===== src/rtl/pipe_enq_arbiter.sv =====
// Round-robin arbiter that funnels NREQ one-entry holding slots into a small FIFO feeding pipe_enq.
// Optional counters stat_sent / stat_stall are built when PIPE_ARB_STATS_EN is defined.
module pipe_enq_arbiter #(
    parameter int NREQ       = 4,
    parameter int DATA_WIDTH = 128,
    parameter int FIFO_DEPTH = 2
) (
    input  logic                       CLK,
    input  logic                       nRST,
    input  logic [NREQ-1:0]            req_enq__ENA,
    input  logic [NREQ*DATA_WIDTH-1:0] req_enq_v,
    output logic [NREQ-1:0]            req_enq__RDY,
    output logic                       pipe_enq__ENA,
    output logic [DATA_WIDTH-1:0]      pipe_enq_v,
`ifdef PIPE_ARB_STATS_EN
    output logic [31:0]                stat_sent,
    output logic [31:0]                stat_stall,
`endif
    input  logic                       pipe_enq__RDY
);

    localparam int PW = (NREQ > 1) ? $clog2(NREQ) : 1;
    localparam int AW = $clog2(FIFO_DEPTH);
    localparam int CW = AW + 1;
    localparam logic [PW-1:0] PTR_RST = PW'(NREQ - 1);
    localparam logic [CW-1:0] DEPTH_C = CW'(FIFO_DEPTH);

    logic [NREQ-1:0]       slot_full_q, slot_full_d;
    logic [DATA_WIDTH-1:0] slot_data_q [NREQ];
    logic [PW-1:0]         rr_ptr_q, rr_ptr_d;

    logic [DATA_WIDTH-1:0] fifo_mem_q [FIFO_DEPTH];
    logic [AW-1:0]         wr_ptr_q, wr_ptr_d;
    logic [AW-1:0]         rd_ptr_q, rd_ptr_d;
    logic [CW-1:0]         count_q, count_d;

    logic                  grant_vld;
    logic [PW-1:0]         grant_idx;
    logic [PW-1:0]         cand;
    logic                  fifo_nonempty;
    logic                  push;
    logic                  pop;

    assign fifo_nonempty = (count_q != '0);
    assign push          = grant_vld;
    assign pop           = pipe_enq__ENA;

    assign req_enq__RDY  = ~slot_full_q;
    assign pipe_enq__ENA = fifo_nonempty & pipe_enq__RDY;
    assign pipe_enq_v    = fifo_nonempty ? fifo_mem_q[rd_ptr_q] : '0;

    // Descending scan so the last hit is the first full slot after rr_ptr_q.
    always_comb begin
        grant_vld = 1'b0;
        grant_idx = rr_ptr_q;
        cand      = '0;
        if (count_q < DEPTH_C) begin
            for (int k = NREQ; k >= 1; k--) begin
                cand = PW'((int'(rr_ptr_q) + k) % NREQ);
                if (slot_full_q[cand]) begin
                    grant_vld = 1'b1;
                    grant_idx = cand;
                end
            end
        end
    end

    // Capture only into empty slots, drain only full ones: the two never collide.
    always_comb begin
        slot_full_d = slot_full_q;
        for (int i = 0; i < NREQ; i++) begin
            if (!slot_full_q[i] && req_enq__ENA[i]) begin
                slot_full_d[i] = 1'b1;
            end
        end
        if (grant_vld) begin
            slot_full_d[grant_idx] = 1'b0;
        end
    end

    always_comb begin
        rr_ptr_d = grant_vld ? grant_idx : rr_ptr_q;
        wr_ptr_d = push ? wr_ptr_q + AW'(1) : wr_ptr_q;
        rd_ptr_d = pop  ? rd_ptr_q + AW'(1) : rd_ptr_q;
        case ({push, pop})
            2'b10:   count_d = count_q + CW'(1);
            2'b01:   count_d = count_q - CW'(1);
            default: count_d = count_q;
        endcase
    end

    always_ff @(posedge CLK or negedge nRST) begin
        if (!nRST) begin
            slot_full_q <= '0;
            rr_ptr_q    <= PTR_RST;
            wr_ptr_q    <= '0;
            rd_ptr_q    <= '0;
            count_q     <= '0;
        end else begin
            slot_full_q <= slot_full_d;
            rr_ptr_q    <= rr_ptr_d;
            wr_ptr_q    <= wr_ptr_d;
            rd_ptr_q    <= rd_ptr_d;
            count_q     <= count_d;
        end
    end

    // Payload storage carries no reset; validity lives in slot_full_q / count_q.
    always_ff @(posedge CLK) begin
        for (int i = 0; i < NREQ; i++) begin
            if (!slot_full_q[i] && req_enq__ENA[i]) begin
                slot_data_q[i] <= req_enq_v[i*DATA_WIDTH +: DATA_WIDTH];
            end
        end
        if (push) begin
            fifo_mem_q[wr_ptr_q] <= slot_data_q[grant_idx];
        end
    end

`ifdef PIPE_ARB_STATS_EN
    logic [31:0] sent_q, sent_d;
    logic [31:0] stall_q, stall_d;

    always_comb begin
        sent_d  = pop ? sent_q + 32'd1 : sent_q;
        stall_d = stall_q;
        if (fifo_nonempty && !pipe_enq__RDY && (stall_q != 32'hFFFF_FFFF)) begin
            stall_d = stall_q + 32'd1;
        end
    end

    always_ff @(posedge CLK or negedge nRST) begin
        if (!nRST) begin
            sent_q  <= '0;
            stall_q <= '0;
        end else begin
            sent_q  <= sent_d;
            stall_q <= stall_d;
        end
    end

    assign stat_sent  = sent_q;
    assign stat_stall = stall_q;
`endif

endmodule


===== config.mk =====
export PLATFORM = ihp-sg13g2
export DESIGN_NAME = pipe_enq_arbiter
export DESIGN_NICKNAME = d
export VERILOG_FILES = /design/src/rtl/pipe_enq_arbiter.sv
export SDC_FILE = /design/constraint.sdc
export NUM_CORES = 1
export LEC_CHECK = 0
export BUFFER_PORTS_ARGS = -buffer_cell sg13g2_buf_2
export CAP_MARGIN = 0
export CORE_AREA = 20 20 360 363
export CTS_CLUSTER_DIAMETER = 60
export DETAILED_ROUTE_END_ITERATION = 8
export DIE_AREA = 0 0 380 383
export PLACE_DENSITY = 0.8
export SYNTH_ARGS = -nofsm -noshare
export SYNTH_HDL_FRONTEND = slang
export SYNTH_SLANG_ARGS = --single-unit

===== constraint.sdc =====
create_clock -name CLK -period 2.7 [get_ports CLK]
set_input_delay 0.135 -clock CLK [delete_from_list [all_inputs] [get_ports CLK]]
set_output_delay 0.135 -clock CLK [all_outputs]
set_load 0.005 [all_outputs]

---- Yosys cells after proc, flatten, opt, wreduce, memory -nomap -nowiden ----
Memories as Yosys holds them, arrays and structs flattened.
Index checks and enable logic that the tools add are counted.
Widths: inputs -> output; s select.
storage, ports and cells
  register bits after elaboration ......... 10
  latch bits .............................. 0
  bits in writable memories ............... 768
  memory bits (read-only) ................. 0
  input bits .............................. 519
  output and inout bits ................... 133
  logic and storage cells ................. 76
  memories ................................ 2
cells by class
  add/sub/neg operators ................... 8
  multiply operators ...................... 0
  div/mod/pow operators ................... 0
  order comparisons ....................... 7
  equal/unequal tests ..................... 2
  shift operators ......................... 0
  multiplexer cells ....................... 37
  bitwise logic cells ..................... 4
  reduce and logical (&&, ||, !) cells .... 11
memories
  name         words  width  read ports  clocked after memory_dff  write ports  line  text
  slot_data_q  4      128    1           0                         4            29    logic [DATA_WIDTH-1:0] slot_data_q [NREQ];
  fifo_mem_q   2      128    1           0                         1            32    logic [DATA_WIDTH-1:0] fifo_mem_q [FIFO_DEPTH];
operator list
  operator             number
  $mux 128             1
  $mux 1               24
  $lt 2x3->1 const B   5
  $mux 2               5
  $bmux 1 s2           4
  $not 4->4            2
  $add 2x1->2 const B  3
  $logic_and 1x1->1    5
  $add 2x2->2 const B  2
  $and 4x4->4          1
  $logic_not 1->1      4
  $mux 4               1
  $pmux 2 s2           1
  $reduce_bool 2->1    2
  $add 1x1->1 const B  2
  $demux 1 s2          1
  $eq 2x1->1 const B   1
  $eq 2x2->1 const B   1
  $ge 2x1->1 const B   1
  $lt 2x2->1 const B   1
  $sub 2x1->2 const B  1
  $and 1x1->1          1

---- Logic depth before layout (Yosys ltp) ----
Gate-level depths: netlist (run 1).
  depth in word-level cells ............... 15
  gate-level depth with buffers ........... 10
  depth with buffers taken out ............ 6

---- Least setup slack after synthesis (run 1) ----
OpenSTA, ideal clock, no wires.
  kind .................................... reg-to-reg
  start ................................... register slot_full_q[1]
  end ..................................... memory fifo_mem_q[0][20]
  library setup time ...................... 0.122 ns
  data arrival time ....................... 1.217 ns
  required time ........................... 2.578 ns
  path slack .............................. 1.361 ns
  stages on the path, launching flop included .. 11
  buffers on the path ..................... 4
  clock period less this slack ............ 1.339 ns
  path through ............................ dfrbpq_1 -> buf_8 -> nand2b_1 -> mux4_1 -> nand2_2 -> mux2_2 -> buf_16 -> buf_16 -> buf_16 -> mux4_1 -> mux2_1
on the way
  word-level cells in the longest chain between the ends .. 9
  elaborated cells on any way between the ends .. 21
  classes of those cells .................. mux (20); memory (1)
RTL lines
  element                                                line  text
  start, declared                                        28    logic [NREQ-1:0] slot_full_q, slot_full_d;
  start signal, assigned                                 100   slot_full_q <= slot_full_d;
  branches (longest 9 deep; another with $mem_v2 4x128)  -
  end, declared                                          32
Parallel ways; which one is timed is not known. The select of a mux whose other input is x is not followed.

---- Final worst setup path (run 1) ----
  start ................................... register count_q[1]
  end ..................................... output pipe_enq_v[90]
on the way
  word-level cells in the longest chain between the ends .. 2
RTL lines
  element                 line  text
  start, declared         35    logic [CW-1:0] count_q, count_d;
  start signal, assigned  104   count_q <= count_d;
  $reduce_bool 2->1       44    assign fifo_nonempty = (count_q != '0);
  $mux 128                50    assign pipe_enq_v = fifo_nonempty ? fifo_mem_q[rd_ptr_q] : '0;
  end, declared           14    output logic [DATA_WIDTH-1:0] pipe_enq_v,
No other way between the ends.

==> summary.md, run 1 <==
| Metric | Value |
|---|---|
| Register area share after synthesis | `60.4%` |
| Failing checks | `fanout limit` |
| Dominant cells by area after synthesis | `dfrbpq_1 (60%), mux2_1 (22%), mux4_1 (7.8%), a21oi_1 (1.9%), nand2b_1 (1.9%)` |
| Pins Over Slew Limit | `0` |
| Synth-to-layout area growth | `40.9%` |
| Sequential share of power | `48.3%` |
| Synth top cells by count | `dfrbpq_1 (778), mux2_1 (768), a21oi_1 (132), nand2b_1 (132), nand2_1 (130)` |
| Final Non-Filler Cells | `4470` |
| Int Pwr | `41.0 mW` |
| Synth area leader | `dfrbpq_1` |
| Largest family of logic cells by synthesized area | `multiplexers` |
| Complex-gate fraction of the synthesized area | `2.06%` |
| Yosys top cell area share | `60.4%` |
| Worst EP arrival | `1.90 ns` |
| Share of cells above drive strength 1 | `18.8%` |
| Worst slew pin tran | `0.500 ns` |
| Largest net degree at the start of global routing | `17` |
| Synthesized cell area | `0.0631 mm^2` |
| NetSw | `13.6 mW` |
| GRT Util Overall | `15.3%` |
| Synth Register Bits | `778` |
| Metal3 WL post-DR | `70.5 mm` |
| Clock power share | `20.0%` |
| Post-synth cell types | `24` |
| Metal2 wire length | `94.2 mm` |
| Crit path launch type | `register` |
| Syn Inst Count | `2284` |
| Rows | `90` |
| RD Place Congestion | `0.631` |
| CP Class | `reg -> out` |
| Initial antenna violation count | `1` |
| Register Area | `0.0381 mm^2` |
| Avg Inst Size Synth | `27.6 um^2` |
| Clk_skew | `0.0104 ns` |
| DRC | `0` |
| Grt ovf | `0` |
| Simple-gate share of the synthesized area | `3.64%` |
| Synth Flop Type | `dfrbpq_1` |
| Setup bufs post-CTS | `0` |
| Hold Crit Class | `reg -> reg` |
| Routed Antenna Nets | `0` |
| Die X | `380 um` |
| H-tree levels | `4` |
| Final number of setup-violating endpoints | `0` |
| Part of the cycle the worst path needs | `75.4%` |
| CP Capture Type | `output pin` |
| Top routing layer in use | `Metal5` |
| Worst Path Required | `2.57 ns` |
| RSZ-0062 raised after global routing | `no` |
| Detailed placement HPWL | `110 mm` |
| Pins over their fanout limit | `1` |
| Post-route setup TNS | `0 ns` |
| CTS sink count | `778` |
| Max-slew headroom | `80.1%` |
| First-pass GRT wire length | `247 mm` |
| Pwr dens | `614 mW/mm^2` |
| Filler cell count in the final layout | `3840` |
| Via Count | `26500` |
| Sw Share | `24.9%` |
| Metal4 wire len | `12.3 mm` |
| Xor-xnor portion of the synthesized cell area | `0.0460%` |
| DR WL/cell | `39.6 um` |
| CTS tree | `built` |
| Area of the die | `0.146 mm^2` |
| I/O Buffers | `651` |
| Syn. warnings | `1` |
| Die H | `383 um` |
| Max IR drop VDD | `11.9 mV` |
| CTS Buf Count | `120` |
| Cell count after placement | `3800` |
| Max Buffers Root-to-Sink | `3` |
| CP Max Fanout | `8` |
| DRT Pass-1 Iters | `5` |
| Combinational Power Share | `31.7%` |
| Most common cell in the netlist | `dfrbpq_1` |
| Clock latency on the worst-skew pair | `0.35 ns` |
| Max cap viols | `0` |
| CTS root buf | `buf_16` |
| Status | `complete, but fails checks` |
| DRC marker count from the first detailed-route iteration | `1864` |
| Final worst path period need | `2.03 ns` |
| Vias in the first global route | `27500` |
| NumNets Final | `4959` |
| Hold Vio Cnt, Final | `0` |
| F_max | `492 MHz` |
| Post-synthesis mux area share | `29.9%` |
| Ports | `652` |
| CTS clk-pin slew, worst paths | `0.02 ns` |
| Area of the multi-input gates | `0.0225 mm^2` |
| TAP cells | `0` |
| Leak pwr | `2590 nW` |
| Core footprint | `0.116 mm^2` |
| Vias per cell | `5.92` |
| DRT Wirelength | `177 mm` |
| Starting density of the core | `54.6%` |
## placed cells by master (no fill, tap or decap), drive strengths merged
master / count
buf: 1056
mux4: 129
nand2b: 132
nor3: 4
dlygate4sd3: 518
a21oi: 132
dfrbpq: 778
nor2b: 1
mux2: 769
nor2: 9
tiehi: 768
o21ai: 5
xor2: 2
inv: 27
nand2: 131
a22oi: 4
a21o: 1
and2: 3
antennanp: 1
## metal layers
metal / vias up / GRT usage, %
Metal5: - / 0
Metal4: 6 / 2.13
Metal3: 1057 / 21.8
Metal2: 12800 / 39.3
Metal1: 12600 / -
## final timing paths
path / endpoint / start / depth (start not counted) / slack [ns]
max reg2reg: fifo_mem_q[0][32]$_DFFE_PP_ / slot_full_q[3]$_DFF_PN0_ / 8 / 0.74
min reg2reg: wr_ptr_q$_DFFE_PN0P_ / wr_ptr_q$_DFFE_PN0P_ / 1 / 0.30
min in group asynchronous: slot_full_q[0]$_DFF_PN0_ / nRST / 2 / 0.40
max in group asynchronous: count_q[0]$_DFFE_PN0P_ / nRST / 3 / 2.00
max: pipe_enq_v[90] / count_q[1]$_DFFE_PN0P_ / 7 / 0.67
min: wr_ptr_q$_DFFE_PN0P_ / wr_ptr_q$_DFFE_PN0P_ / 1 / 0.30
## area by class of cell
type | count | share of cell area [%]
antenna | 1 | 0.00612
clock buffer | 135 | 6.77
clock inverter | 16 | 0.118
inverter | 11 | 0.0674
multi-input combinational | 1322 | 25.3
sequential | 778 | 42.9
tie | 768 | 6.27
timing repair buffer | 1439 | 18.6
## worst max-delay path, stage by stage (launching register included)
cell and delay, ns:
dfrbpq_1 0.20, buf_1 0.14, nor2_1 0.35, buf_1 0.31, buf_1 0.14, buf_1 0.17
a21oi_1 0.12, buf_2 0.12
## kinds of logic after synthesis
kind of cell / after synthesis
compound gates: 142
buf+inv: 183
flops: 778
xor+xnor: 2
other cells: 1
mux: 898
simple gates: 280
## registers in the layout, summed over array words and instances (netlist names)
register / count
slot_full_q: 4
wr_ptr_q: 1
rd_ptr_q: 1
rr_ptr_q: 2
fifo_mem_q: 256
count_q: 2
slot_data_q: 512
## power groups by stage
stage / registers [mW] / logic [mW] / clock network (mW)
2_1_floorplan: 25.1 / 12.8 / 0
3_3_place_gp: 26.0 / 15.8 / 0
3_5_place_dp: 26.1 / 16.0 / 0
5_1_grt: 26.7 / 18.4 / 11.3
6_report: 26.3 / 17.3 / 10.9
4_1_cts: 26.0 / 16.7 / 10.7
## stage by stage
stage / instance area, um^2 / setup WS, ns / power [mW] / hold slack (ns) / util, %
after global placement: 74300 / 0.822 / 41.8 / 0.287 / 64.3
after CTS: 88900 / 0.515 / 53.3 / 0.260 / 76.9
after floorplan: 68600 / 1.36 / 37.9 / 0.232 / -
after global routing: 88900 / 0.376 / 56.4 / 0.260 / 76.9
after detailed placement: 74300 / 0.807 / 42.2 / 0.288 / 64.3
final: 88900 / 0.665 / 54.5 / 0.302 / 76.9
## repair_timing
action,4_1_cts,5_1_grt
hold endpoints to repair,519,0
resized for setup,0,0
hold buffers,518,0
No activity file was read; power rests on OpenSTA's default activity.
==> run 2: changes to the inputs <==
==> constraint.sdc (replaced) <==
create_clock -name CLK -period 1.9 [get_ports CLK]
set_input_delay 0.095 -clock CLK [delete_from_list [all_inputs] [get_ports CLK]]
set_output_delay 0.095 -clock CLK [all_outputs]
set_load 0.005 [all_outputs]
==> run 2 against run 1 <==
The run still ends with fanout limit unresolved. Total power grew 43%. Sequential share of layout area down 0.23 points. Critical path type is now reg -> reg. Clock-buffer cell count decreased by 2. Highest routed layer unchanged.
==> summary.md, run 2 (same netlist as run 1, synthesis figures left out) <==
| Metric | Value |
|---|---|
| Status | `complete, but fails checks` |
| Failing checks | `fanout limit` |
| Largest net degree at the start of global routing | `17 (unchanged)` |
| CTS clk-pin slew, worst paths | `0.03 ns (about the same)` |
| CTS tree | `built` |
| Hold Crit Class | `in -> reg` |
| Rows | `90 (unchanged)` |
| Core footprint | `0.116 mm^2 (unchanged)` |
| CP Class | `reg -> reg` |
| CP max-delay cell | `buf_1` |
| CP max stage delay | `0.26 ns (-0.09 ns)` |
| CP cell instances | `nor2_1 > and2_1 > nor2_2 > and2_1 > buf_8 > buf_4 > buf_2 > buf_1 > mux2_1` |
| Post-route setup TNS | `0 ns (unchanged)` |
| TAP cells | `0 (unchanged)` |
| DRT Pass-1 Iters | `5 (unchanged)` |
| Pins over their fanout limit | `1 (unchanged)` |
| CTS root buf | `buf_16` |
| Leading registers by flop count | `slot_data_q (512), fifo_mem_q (256), slot_full_q (4)` |
| H-tree levels | `4 (unchanged)` |
| DRC marker count from the first detailed-route iteration | `2025 (+8.6%)` |
| Max Buffers Root-to-Sink | `3 (unchanged)` |
| Max IR drop VDD | `18.4 mV (+55%)` |
| Leak pwr | `2580 nW (-0.48%)` |
| Most used cell, CP | `and2_1` |
| Routed Antenna Nets | `0 (unchanged)` |
| Most common cell after layout, fill and taps aside | `dfrbpq_1` |
| Pwr Total | `78.1 mW (+43%)` |
| CP Max Fanout | `8 (unchanged)` |
| Worst slew pin tran | `0.328 ns (-0.172 ns)` |
| Die H | `383 um (unchanged)` |
| Detailed placement HPWL | `112 mm (+1.9%)` |
| Grt ovf | `0 (unchanged)` |
| Max reg flops | `512 (unchanged)` |
| Max-slew headroom | `86.9% (+6.8 points)` |
| Ant diodes | `0 (-1)` |
| Synth-to-layout area growth | `41.7%` |
| Final worst path period need | `1.75 ns` |
| Share of cells above drive strength 1 | `19.9% (+1.1 points)` |
| Most frequent cells in the layout | `dfrbpq_1 (777), mux2_1 (768), tiehi (768), buf_2 (707), dlygate4sd3_1 (518)` |
| Setup bufs post-CTS | `0 (unchanged)` |
| First-pass GRT wire length | `249 mm (+1.1%)` |
| Hold Vio Cnt, Final | `0 (unchanged)` |
| Hold Slack | `0.288 ns (-0.0143 ns)` |
| NumNets Final | `4973 (+0.28%)` |
| Final number of setup-violating endpoints | `0 (unchanged)` |
| Filler cell count in the final layout | `3784 (-1.5%)` |
| Max cap viols | `0 (unchanged)` |
| Worst Path Required | `2.13 ns (-0.44 ns)` |
| CTS sink count | `778 (unchanged)` |
| Area of the die | `0.146 mm^2 (unchanged)` |
| Final Non-Filler Cells | `4489 (+0.43%)` |
| Worst EP arrival | `1.98 ns (+0.08 ns)` |
| Final Core Density | `77.3% (+0.43 points)` |
| Vias in the first global route | `27600 (+0.058%)` |
| Crit-path leading delay family | `buffers and inverters` |
| DR WL/cell | `39.9 um (+0.77%)` |
| Pwr dens | `874 mW/mm^2 (+42%)` |
| Vias per cell | `5.97 (+0.84%)` |
| Cell count after placement | `3813 (+0.34%)` |
| DRT Wirelength | `179 mm (+1.2%)` |
| CP bufs+invs | `4 (-1)` |
| RSZ-0062 raised after global routing | `no` |
| Reg with most FFs | `slot_data_q` |
| Pins Over Slew Limit | `0 (unchanged)` |
| Clock latency on the worst-skew pair | `0.37 ns (+0.02 ns)` |
| I/O Buffers | `651 (unchanged)` |
| Crit path launch type | `register` |
| RD Place Congestion | `0.630 (-0.19%)` |
| GRT Util Overall | `15.5% (+0.20 points)` |
| Part of the cycle the worst path needs | `92.0%` |
| Die X | `380 um (unchanged)` |
| DRC | `0 (unchanged)` |
| Ports | `652 (unchanged)` |
| CTS Buf Count | `121 (+0.83%)` |
| Clk_skew | `0.0255 ns (+0.0151 ns)` |
| CP Capture Type | `register` |
| Initial antenna violation count | `0 (-1)` |
| F_max | `572 MHz` |
| Starting density of the core | `54.6% (unchanged)` |
| Via Count | `26800 (+1.3%)` |
==> run 2: cell types whose count changed in the layout (fill, tap and decap cells not counted), sizes merged <==
cell,before,now
antennanp,1,0
inv,27,36
buf,1056,1067
==> run 2: timing repair <==
| item | 4_1_cts | 5_1_grt |
|---|---|---|
| hold endpoints to repair | 520 | 0 |
| gates resized for setup | 0 | 5 |
| hold buffers | 518 | 0 |
| setup endpoints to repair | 0 | 15 |
==> run 2: layer usage <==
| metal | vias up | GRT usage, % | wire, um |
|---|---|---|---|
| Metal5 | - | 0 | 232 |
| Metal4 | 18 | 2.18 | 12700 |
| Metal3 | 1161 | 21.9 | 70200 |
| Metal2 | 13000 | 39.9 | 96000 |
| Metal1 | 12600 | - | - |
==> run 2: area by class of cell <==
class	count	area [um^2]	area share, %
Timing Repair Buffer	1452	17000	19.0
Tie cell	768	5570	6.24
Multi-Input combinational cell	1322	22500	25.2
Clock buffer	133	5970	6.68
Sequential cell	778	38100	42.6
Clock inverter	25	161	0.181
Inverter	11	59.9	0.0670
==> run 2: per-stage QoR <==
step           setup slack, ns  instance area (um^2)
6_report                 0.152                 89400
5_1_grt               0.000404                 89400
4_1_cts                 0.0417                 89400
3_5_place_dp             0.182                 74800
3_3_place_gp             0.234                 74800
2_1_floorplan            0.561                 68600
==> run 2: worst register-to-register path: stages (launching register included) <==
cell	delay (ns)
dfrbpq_1	0.24
nor2_1	0.08
and2_1	0.13
nor2_2	0.14
and2_1	0.18
buf_8	0.12
buf_4	0.14
buf_2	0.11
buf_1	0.26
mux2_1	0.22
==> run 2: path summary, 6_finish.rpt <==
kind,start,to,slack (ns),cells after the start
max,slot_full_q[1]$_DFF_PN0_,fifo_mem_q[1][28]$_DFFE_PP_,0.15,9
min,req_enq_v[386],slot_data_q[3][2]$_DFFE_PP_,0.29,3
max reg2reg,slot_full_q[1]$_DFF_PN0_,fifo_mem_q[1][28]$_DFFE_PP_,0.15,9
min reg2reg,wr_ptr_q$_DFFE_PN0P_,wr_ptr_q$_DFFE_PN0P_,0.30,1
max in group asynchronous,nRST,count_q[0]$_DFFE_PN0P_,1.24,3
min in group asynchronous,nRST,slot_full_q[0]$_DFF_PN0_,0.37,2
==> run 2: power by group <==
part / internal, mW / switching, mW / total [mW]
clock network: 10.1 / 5.35 / 15.4
registers: 33.8 / 3.65 / 37.5
logic: 14.7 / 10.4 / 25.2
